**config.mk**
```make
export PLATFORM = asap7
export DESIGN_NAME = clk_div_ratio_ctrl
export DESIGN_NICKNAME = d
export VERILOG_FILES = /design/src/rtl/clk_div_ratio_ctrl.sv
export SDC_FILE = /design/constraint.sdc
export NUM_CORES = 1
export LEC_CHECK = 0
export ABC_AREA = 1
export ABC_CLOCK_PERIOD_IN_PS = 265
export BUFFER_PORTS_ARGS = -buffer_cell BUFx2_ASAP7_75t_R
export CAP_MARGIN = 10
export CORE_MARGIN = 2
export CORE_UTILIZATION = 30
export CORNER = BC
export CTS_BUF_LIST = BUFx2_ASAP7_75t_R
export DETAILED_ROUTE_END_ITERATION = 6
export MAX_ROUTING_LAYER = M5
export PLACE_DENSITY = 0.49
export SLEW_MARGIN = 10
export SYNTH_ARGS = -nofsm -noshare
export SYNTH_HDL_FRONTEND = slang
export SYNTH_SLANG_ARGS = --single-unit
```
**constraint.sdc**
```tcl
# times in ps, capacitances in fF
create_clock -name I_ref_clk -period 265 [get_ports I_ref_clk]
set_clock_uncertainty 20 [all_clocks]
set_input_delay 26.5 -clock I_ref_clk [delete_from_list [all_inputs] [get_ports I_ref_clk]]
set_output_delay 26.5 -clock I_ref_clk [all_outputs]
set_load 2 [all_outputs]
```
**src/rtl/clk_div_ratio_ctrl.sv**
```systemverilog
// Config stage for the programmable clock divider: takes ratio/enable requests and
// applies them only on a divided-clock period boundary, then holds busy for a settle window.
module clk_div_ratio_ctrl #(
    parameter int WIDTH      = 8,
    parameter int RST_RATIO  = 1,
    parameter int SETTLE_CYC = 2
) (
    input  logic             I_ref_clk,
    input  logic             I_rst,
    input  logic             I_cfg_valid,
    input  logic [WIDTH-1:0] I_cfg_ratio,
    input  logic             I_cfg_en,
    output logic [WIDTH-1:0] O_div_ratio,
    output logic             O_clk_en,
    output logic             O_busy,
    output logic             O_cfg_ack,
    output logic             O_cfg_ovr
);

    localparam int SCW = (SETTLE_CYC > 1) ? $clog2(SETTLE_CYC) : 1;

    typedef enum logic [1:0] {IDLE, PEND, SETTLE} state_t;

    state_t           state_q;
    logic [WIDTH-1:0] ratio_q, pend_ratio_q, cnt_q, last_d;
    logic             en_q, pend_en_q, busy_q, ack_q, ovr_q;
    logic [SCW-1:0]   scnt_q;
    logic             active_d, boundary_d;

    // last_d is forced to 0 for ratio<=1 so ratio-1 never wraps.
    always_comb begin
        active_d   = en_q && (ratio_q > WIDTH'(1));
        last_d     = (ratio_q > WIDTH'(1)) ? ratio_q - WIDTH'(1) : '0;
        boundary_d = active_d && (cnt_q == last_d);
    end

    always_ff @(posedge I_ref_clk or posedge I_rst) begin
        if (I_rst) begin
            state_q      <= IDLE;
            ratio_q      <= WIDTH'(RST_RATIO);
            en_q         <= 1'b0;
            busy_q       <= 1'b0;
            ack_q        <= 1'b0;
            ovr_q        <= 1'b0;
            pend_ratio_q <= '0;
            pend_en_q    <= 1'b0;
            cnt_q        <= '0;
            scnt_q       <= '0;
        end else begin
            ack_q <= 1'b0;
            ovr_q <= 1'b0;

            if (!active_d || boundary_d)
                cnt_q <= '0;
            else
                cnt_q <= cnt_q + WIDTH'(1);

            case (state_q)
                IDLE: begin
                    if (I_cfg_valid) begin
                        pend_ratio_q <= I_cfg_ratio;
                        pend_en_q    <= I_cfg_en;
                        busy_q       <= 1'b1;
                        state_q      <= PEND;
                    end
                end
                PEND: begin
                    if (I_cfg_valid)
                        ovr_q <= 1'b1;
                    // In bypass there is no period to protect, so load at once.
                    if (!active_d || boundary_d) begin
                        ratio_q <= pend_ratio_q;
                        en_q    <= pend_en_q;
                        cnt_q   <= '0;
                        ack_q   <= 1'b1;
                        scnt_q  <= '0;
                        state_q <= SETTLE;
                    end
                end
                SETTLE: begin
                    if (I_cfg_valid)
                        ovr_q <= 1'b1;
                    if (scnt_q == SCW'(SETTLE_CYC - 1)) begin
                        busy_q  <= 1'b0;
                        state_q <= IDLE;
                    end else begin
                        scnt_q <= scnt_q + SCW'(1);
                    end
                end
                default: begin
                    busy_q  <= 1'b0;
                    state_q <= IDLE;
                end
            endcase
        end
    end

    assign O_div_ratio = ratio_q;
    assign O_clk_en    = en_q;
    assign O_busy      = busy_q;
    assign O_cfg_ack   = ack_q;
    assign O_cfg_ovr   = ovr_q;

endmodule

```
==> flow_summary.yaml, run 1 <==
critical_path:
  reg2reg_slack_ps: -0.5
  path_class: "reg2reg"
  required_ps: 270
  critPathCaptureType: "flip-flop"
  crit_fanout: 6
  cp-start-kind: "flip-flop"
  crit_arrival_ps: 271
logic_synthesis:
  synth_cell_types: 25
  yosys.area_share.simple_pct: 31.7
  synth_comb_area_leader: "simple AND/OR/NAND/NOR gates"
  synth_area_um2: 31.1
  yosysWarningCount: 1
  synth_xor_area_share_pct: 5.20
  synth_most_common_cell: "INVx1"
  avgSynthCellArea_um2: 0.136
  async_flop_share_pct: 100
  synth_cells: 229
  synthFlopType: "DFFASRHQNx1"
  synth_top_area_share_pct: 39.0
  synth_largest_area_cell: "DFFASRHQNx1"
  yosysSeqAreaShare_pct: 39.0
  synth_fa_ha_area_share_pct: 0
  synth_compound_area_share_pct: 15.4
  yosys-top-cells-area: "DFFASRHQNx1, NOR2x1, OAI21x1"
  ys_seq_elements: 32
  synth_common_cells: "INVx1, DFFASRHQNx1, NOR2x1"
global_routing:
  grt_max_degree: 19
  grt_overflow: 0
  grt_pass1_vias: 1988
  grt_pass1_wl_um: 935
  grt_use_total_pct: 4.73
floorplanning:
  core_um2: 101
  start_util_pct: 30.9
  dieArea_um2: 201
  ioPinCount: 24
  fp.dieW_um: 14.2
  rows: 37
  die_h_um: 14.2
route:
  first_iter_violations: 13
  viasPerCell: 5.05
  drtPass1Iterations: 2
  ant_nets: 0
  drc: 0
  vias: 2105
  finalWirelength_um: 570
  avgRoutedWirePerCell_um: 1.37
finish:
  n_antenna_cell: 0
  num-fill-cells: 534
  post-route-util_pct: 41.3
  nets: 354
  area_delta_synth_final_pct: 33.9
  layout.cells.non_filler: 417
  post-route-cell-area_um2: 41.7
  drive_gt1_share_pct: 38.2
timing:
  rsz0062_at_grt: "true"
  period_share_pct: 100
  worstMarginPinSlew_ps: 115
  final-setup-viol-count: 2
  worst_slack_ps: -0.546
  hold_viol: 0
  fmax_mhz: 3770
  worst_slew_margin_rel_pct: 64.2
  min_period_ps: 266
  slew_violations: 0
placed_design:
  dp.cells: 366
  dpl_cell_area_um2: 37.2
  gp_congestion: 0.597
  dp.final_hpwl_um: 452
  port_buffers: 23
power:
  p_per_area_mw_per_mm2: 38400
  p_leak_uw: 0.0215
  vdd_drop_max_mv: 9.96
status:
  status: "finished, violations left"
  violations: "setup timing"
clocking:
  clk_latency_ps: 39
  htreeDepth: 2
  clockBufferDepth: 2
  numCtsBuffers: 5
  clkSinkCount: 32
  clk_pin_slew_worst_paths_ps: 26
  cts_tree: "done"
  cts-root-buf: "BUFx2"
min_path:
  hold_class: "in2async"
run:
  drv_cap: 0
==> power by group <==
group	total [uW]	internal, uW	switching, uW
Combinational	1150	527	619
Clock	102	31.3	70.4
Sequential	355	285	69.9
==> path summary, 6_finish.rpt <==
| kind | from | endpoint | cells after the start |
|---|---|---|---|
| worst max-delay path | O_div_ratio[4] | cnt_q[1] | 10 |
| worst min register to register | pend_en_q | O_clk_en | 1 |
| min in group I_ref_clk | I_cfg_ratio[3] | pend_ratio_q[3] | 5 |
| max in group asynchronous | I_rst | scnt_q | 4 |
| worst max register to register | O_div_ratio[4] | cnt_q[1] | 10 |
| worst min-delay path | I_rst | cnt_q[3] | 3 |
==> worst max-delay path: stages (launching register included) <==
cell	delay (ps)
DFFASRHQNx1	53
BUFx3	21
INVx1	18
NOR3x2	19
AOI21x1	16
XOR2x2	24
OAI21x1	6
NOR2x1	11
AOI21x1	17
BUFx3	23
AND3x4	21
==> registers in the layout (all words and copies together), names as in the netlist <==
signal        cells
O_div_ratio       8
cnt_q             8
pend_ratio_q      8
state_q           2
O_busy            1
O_cfg_ack         1
O_cfg_ovr         1
O_clk_en          1
pend_en_q         1
scnt_q            1
==> repair_timing <==
item                                    CTS  global route
hold buffers                             28             3
gates cloned                              1             0
gates resized for setup                   3             4
setup buffers                             6             5
pin swaps                                 8            10
endpoints found under the setup margin    2            18
endpoints found under the hold margin    26             3
==> through the flow <==
| step | setup WS, ps | total power, uW | hold WS (ps) | TNS [ps] |
|---|---|---|---|---|
| floorplan | -15.6 | 1210 | 6.04 | -146 |
| detailed placement | 4.11 | 1380 | 18.9 | 0 |
| global route | -8.48 | 1680 | 4.46 | -95.0 |
| CTS | 0.229 | 1560 | 0.554 | 0 |
| global placement | 5.64 | 1380 | 19.0 | 0 |
| finish | -0.546 | 1600 | 2.14 | -1.05 |
==> area by class of cell <==
type                       count  area, um2  area share, %
timing repair buffer          81       6.53           15.7
tie                           32       1.40           3.36
tap                           74       2.16           5.17
multi-input combinational    142       16.7           40.1
inverter                      48       2.17           5.21
sequential                    32       12.1           29.1
clock buffer                   5      0.365          0.874
clock inverter                 3      0.219          0.524
==> cell usage in the layout, fill, tap and decap left out <==
| cell | instances |
|---|---|
| XOR2x1 | 1 |
| AND3x1 | 5 |
| INVx1 | 43 |
| AO21x1 | 16 |
| AND3x4 | 7 |
| OA21x2 | 1 |
| BUFx6f | 4 |
| OR3x1 | 1 |
| TIEHIx1 | 32 |
| XOR2x2 | 9 |
| BUFx2 | 59 |
| OAI21x1 | 19 |
| AND2x4 | 1 |
| NAND2x2 | 8 |
| INVx4 | 1 |
| NAND3x1 | 8 |
| AND2x2 | 5 |
| AOI21x1 | 8 |
| BUFx3 | 23 |
| NOR3x2 | 2 |
| NAND3x2 | 1 |
| INVx2 | 6 |
| NAND2x1 | 20 |
| AOI22x1 | 1 |
| INVx3 | 1 |
| NOR2x1 | 26 |
| NOR2x2 | 3 |
| DFFASRHQNx1 | 32 |
==> metal layers <==
layer / wire length, um / global-route usage, % / vias up
M6: 0 / - / 0
M5: 28 / 1.59 / 0
M1: - / - / 890
M7: 0 / - / -
M2: 240 / 7.99 / 1147
M3: 266 / 6.90 / 49
M4: 34 / 1.33 / 19
==> cells by family after synthesis <==
family                    Yosys count
AOI/OAI and AO/OA                  45
xor gates and xnor gates           10
buffers and inverters              54
DFF                                32
other                               1
and+or+nand+nor                    87
Note: power is estimated with default switching activity, not from simulation.
==> run 2, diff against run 1 <==
CORE_UTILIZATION = 45   (was 30)
PLACE_DENSITY = 0.67   (was 0.49)
==> flow_summary.yaml, run 2 (synthesized netlist as in run 1, its figures left out) <==
finish:
  seq_area_um2: 12.1
  final_common_cell: "BUFx2"
  n_antenna_cell: 0
  final_cell_mix: "BUFx2, INVx1, DFFASRHQNx1, TIEHIx1, NOR2x1"
  drive_gt1_share_pct: 35.7
  area_delta_synth_final_pct: 29.8
  multi_input_area_um2: 16.5
  post-route-util_pct: 60.4
  num-fill-cells: 380
  nets: 344
timing:
  final-setup-viol-count: 0
  slew_violations: 0
  fmax_mhz: 3790
  hold_viol: 0
  worstMarginPinSlew_ps: 97.0
  worst_slew_margin_rel_pct: 69.7
  rsz0062_at_grt: "true"
  tns_ps: 0
  holdWs_ps: 2.58
  min_period_ps: 264
  worst_slack_ps: 1.22
  period_share_pct: 99.5
critical_path:
  cp_top_family: "simple AND/OR/NAND/NOR gates"
  path_cells: "NAND2x2 > BUFx6f > BUFx3 > AOI22x1 > XOR2x2 > INVx1 > NOR2x1 > NAND2x1 > OAI21x1 > BUFx6f > NAND3x1 > NAND2x2"
  path_depth: 12
  cp-start-kind: "flip-flop"
  reg2reg_slack_ps: 1
  max_stage_delay_ps: 57
  critPathCaptureType: "flip-flop"
  crit_fanout: 5
  slowest_stage: "DFFASRHQNx1"
  path_class: "reg2reg"
  reg2reg_from: "O_div_ratio[1]"
  crit_arrival_ps: 269
  reg2regPathDepth: 12
  worstReg2RegEnd: "O_div_ratio[6]"
  required_ps: 270
  path_buf_inv: 4
status:
  status: "finished clean"
route:
  drtPass1Iterations: 2
  first_iter_violations: 41
  vias: 2069
  finalWirelength_um: 545
  wl_m2_um: 219
  ant_nets: 0
  m3WireLength_um: 273
  wl_m4_um: 33
  viasPerCell: 5.26
  avgRoutedWirePerCell_um: 1.39
  drc: 0
global_routing:
  grt_pass1_wl_um: 906
  grt_max_degree: 19
  grt_overflow: 0
  grt_use_total_pct: 6.00
  grt_pass1_vias: 1995
placed_design:
  dp_slack_ps: 5.22
  gp_congestion: 0.617
  dp.final_hpwl_um: 424
  port_buffers: 23
min_path:
  min_to: "pend_ratio_q[3]"
  min_from: "I_cfg_ratio[3]"
  hold_depth: 4
  hold_class: "in2reg"
power:
  p_leak_uw: 0.0211
  vdd_drop_max_mv: 7.21
  power_frac_clock_pct: 6.3
  swShare_pct: 47.2
  p_sw_uw: 738
  p_int_uw: 827
  p_total_uw: 1560
  p_seq_share_pct: 22.8
  p_per_area_mw_per_mm2: 38700
  p_comb_share_pct: 70.9
run:
  drv_cap: 0
clocking:
  clockBufferDepth: 2
  numCtsBuffers: 5
  cts-root-buf: "BUFx2"
  clk_pin_slew_worst_paths_ps: 23
  cts_tree: "done"
  htreeDepth: 2
  clk_latency_ps: 37
  clkSinkCount: 32
floorplanning:
  core_um2: 66.9
  dieArea_um2: 152
  die_h_um: 12.3
  fp.dieW_um: 12.3
  ioPinCount: 24
  rows: 30
  start_util_pct: 46.5
[run 2: cell types whose count changed in the layout (fill, tap and decap cells not counted)]
cell,delta
NAND3x2,-1
INVx3,-1
BUFx6f,+2
BUFx2,-8
NOR3x2,-1
BUFx3,-3
NOR3x1,+1
NAND3x1,+1
[run 2: worst reg2reg max path, delay by kind of cell, from the launching register on]
family | cells | stage delay [ps]
and+or+nand+nor | 5 | 65
DFF | 1 | 57
buffers and inverters | 4 | 56
xor gates and xnor gates | 1 | 28
AOI/OAI and AO/OA | 2 | 26
[run 2: worst max path at each step]
| stage | to | from |
|---|---|---|
| detailed placement | O_div_ratio[6] | O_div_ratio[1] |
| floorplan | O_div_ratio[0] | O_div_ratio[5] |
| global route | O_div_ratio[3] | O_div_ratio[1] |
| finish | O_div_ratio[6] | O_div_ratio[1] |
| CTS | cnt_q[6] | O_div_ratio[1] |
| global placement | O_div_ratio[7] | O_div_ratio[5] |
[run 2: repair_timing]
item,CTS,global route
endpoints found under the setup margin,0,16
hold buffers,22,0
endpoints found under the hold margin,23,0
gates resized for setup,0,6
setup buffers,0,8
[run 2: metrics by stage]
step | area [um2] | instances
3_3_place_gp | 37.0 | 353
6_report | 40.4 | 393
4_1_cts | 39.2 | 383
2_1_floorplan | 32.5 | 260
5_1_grt | 40.4 | 393
3_5_place_dp | 37.0 | 353
[run 2: power groups by stage]
stage | sequential (uW) | combinational, uW | clock, uW
3_3_place_gp | 361 | 1020 | 0
2_1_floorplan | 362 | 848 | 0
3_5_place_dp | 363 | 1020 | 0
5_1_grt | 362 | 1160 | 106
6_report | 356 | 1110 | 98.7
4_1_cts | 357 | 1030 | 101
[run 2: metal layers]
layer | share of wire (%) | up-vias | GRT usage (%)
M1 | - | 872 | -
M2 | 40 | 1122 | 9.98
M3 | 50 | 57 | 9.16
M4 | 6.1 | 18 | 1.92
M5 | 3.3 | 0 | 1.40
M6 | 0 | 0 | -
M7 | 0 | - | -
[run 2: cell type report]
type / count / area share (%)
Multi-Input combinational cell: 142 / 40.8
Sequential cell: 32 / 30.0
Timing Repair Buffer: 71 / 14.6
Inverter: 48 / 5.38
Tap cell: 60 / 4.33
Tie cell: 32 / 3.46
Clock buffer: 6 / 1.08
Clock inverter: 2 / 0.361
==> run 3, diff against run 2 <==
CORE_UTILIZATION = 55   (was 45)
PLACE_DENSITY = 0.79   (was 0.67)
==> flow_summary.yaml, run 3 (synthesized netlist as in run 1, its figures left out) <==
status:
  status: "finished clean"
critical_path:
  worstReg2RegEnd: "scnt_q"
  required_ps: 270
  crit_end: "scnt_q"
  reg2regPathDepth: 11
  reg2reg_slack_ps: 1
  crit_fanout: 8
  path_class: "reg2reg"
  crit_arrival_ps: 269
  crit_start: "O_div_ratio[1]"
  reg2reg_from: "O_div_ratio[1]"
  cp-start-kind: "flip-flop"
  critPathCaptureType: "flip-flop"
min_path:
  hold_class: "in2reg"
placed_design:
  dp_slack_ps: 4.54
  dpl_cell_area_um2: 36.8
  dp.final_hpwl_um: 419
  port_buffers: 23
  gp_congestion: 0.655
clocking:
  htreeDepth: 2
  cts_tree: "done"
  cts-root-buf: "BUFx2"
  clkSinkCount: 32
  clk_pin_slew_worst_paths_ps: 25
  numCtsBuffers: 5
  clk_latency_ps: 39
  clockBufferDepth: 2
floorplanning:
  dieArea_um2: 133
  rows: 27
  die_h_um: 11.5
  fp.dieW_um: 11.5
  start_util_pct: 57.3
  core_um2: 54.3
  ioPinCount: 24
finish:
  drive_gt1_share_pct: 35.6
  final_cell_mix: "BUFx2, INVx1, DFFASRHQNx1, TIEHIx1, NOR2x1"
  post-route-util_pct: 73.7
  nets: 345
  n_antenna_cell: 0
  final_common_cell: "BUFx2"
  num-fill-cells: 289
  seq_area_um2: 12.1
  area_delta_synth_final_pct: 28.6
  multi_input_area_um2: 16.4
  post-route-cell-area_um2: 40.1
global_routing:
  grt_max_degree: 21
  grt_pass1_vias: 2029
  grt_overflow: 0
  grt_use_total_pct: 6.70
  grt_pass1_wl_um: 910
timing:
  worst_slew_margin_rel_pct: 59.6
  worstMarginPinSlew_ps: 129
  period_share_pct: 99.6
  min_period_ps: 264
  fmax_mhz: 3790
  slew_violations: 0
  worst_slack_ps: 1.09
  hold_viol: 0
  rsz0062_at_grt: "true"
  tns_ps: 0
  final-setup-viol-count: 0
run:
  drv_cap: 0
route:
  ant_nets: 0
  drc: 0
  drtPass1Iterations: 3
  first_iter_violations: 55
  finalWirelength_um: 555
  vias: 2220
  avgRoutedWirePerCell_um: 1.43
  viasPerCell: 5.72
power:
  p_per_area_mw_per_mm2: 38800
  p_total_uw: 1560
  p_leak_uw: 0.0209
  vdd_drop_max_mv: 9.17
==> run 3: metal layers <==
metal	global-route usage (%)	routed length, um	share of wire (%)	vias to the layer above
M1	-	-	-	875
M2	10.7	199	36	1230
M3	10.6	288	52	95
M4	2.05	48	8.6	20
M5	1.62	18	3.2	0
M6	-	0	0	0
M7	-	0	0	-
==> run 3: report_power, final <==
part	switching (uW)	total [uW]	leakage (uW)	internal (uW)
Clock	68.3	99.4	0.000364	31.1
Combinational	602	1100	0.0169	497
Sequential	71.7	356	0.00359	285
Total	742	1560	0.0209	813
==> run 3: layout make-up <==
type,count,area share [%]
Clock buffer,5,0.910
Clock inverter,3,0.546
Inverter,48,5.42
Multi-Input combinational cell,142,41.0
Sequential cell,32,30.3
Tap cell,54,3.93
Tie cell,32,3.49
Timing Repair Buffer,72,14.4
==> run 3: what timing repair did <==
| action | 4_1_cts | 5_1_grt |
|---|---|---|
| setup buffers | 1 | 5 |
| endpoints found under the hold margin | 26 | 4 |
| gates resized for setup | 0 | 4 |
| pin swaps | 1 | 11 |
| hold buffers | 21 | 4 |
| cloned | 0 | 2 |
| setup endpoints to repair | 3 | 18 |
==> run 3: worst min path at each step <==
stage / start / endpoint / cells after the start / slack (ps)
global placement: scnt_q / scnt_q / 1 / 18
detailed placement: scnt_q / scnt_q / 1 / 19
CTS: I_cfg_ratio[5] / pend_ratio_q[5] / 4 / 0.4
global route: I_cfg_ratio[4] / pend_ratio_q[4] / 4 / -0.2
floorplan: I_cfg_valid / O_cfg_ovr / 1 / 6
finish: I_cfg_ratio[4] / pend_ratio_q[4] / 4 / 1
==> run 3: through the flow <==
step           instances  hold slack (ps)
2_1_floorplan        260             6.04
3_3_place_gp         347             18.3
3_5_place_dp         347             18.6
4_1_cts              377            0.432
5_1_grt              388           -0.179
6_report             388             1.27
==> run 3: worst max-delay path: stages, from the launching register on <==
cell	delay, ps
DFFASRHQNx1	58
AND3x4	27
NAND2x2	20
AND2x4	18
XOR2x1	16
INVx1	9
NAND2x1	10
NOR2x1	12
AOI21x1	17
BUFx6f	19
NOR2x2	10
OAI21x1	11
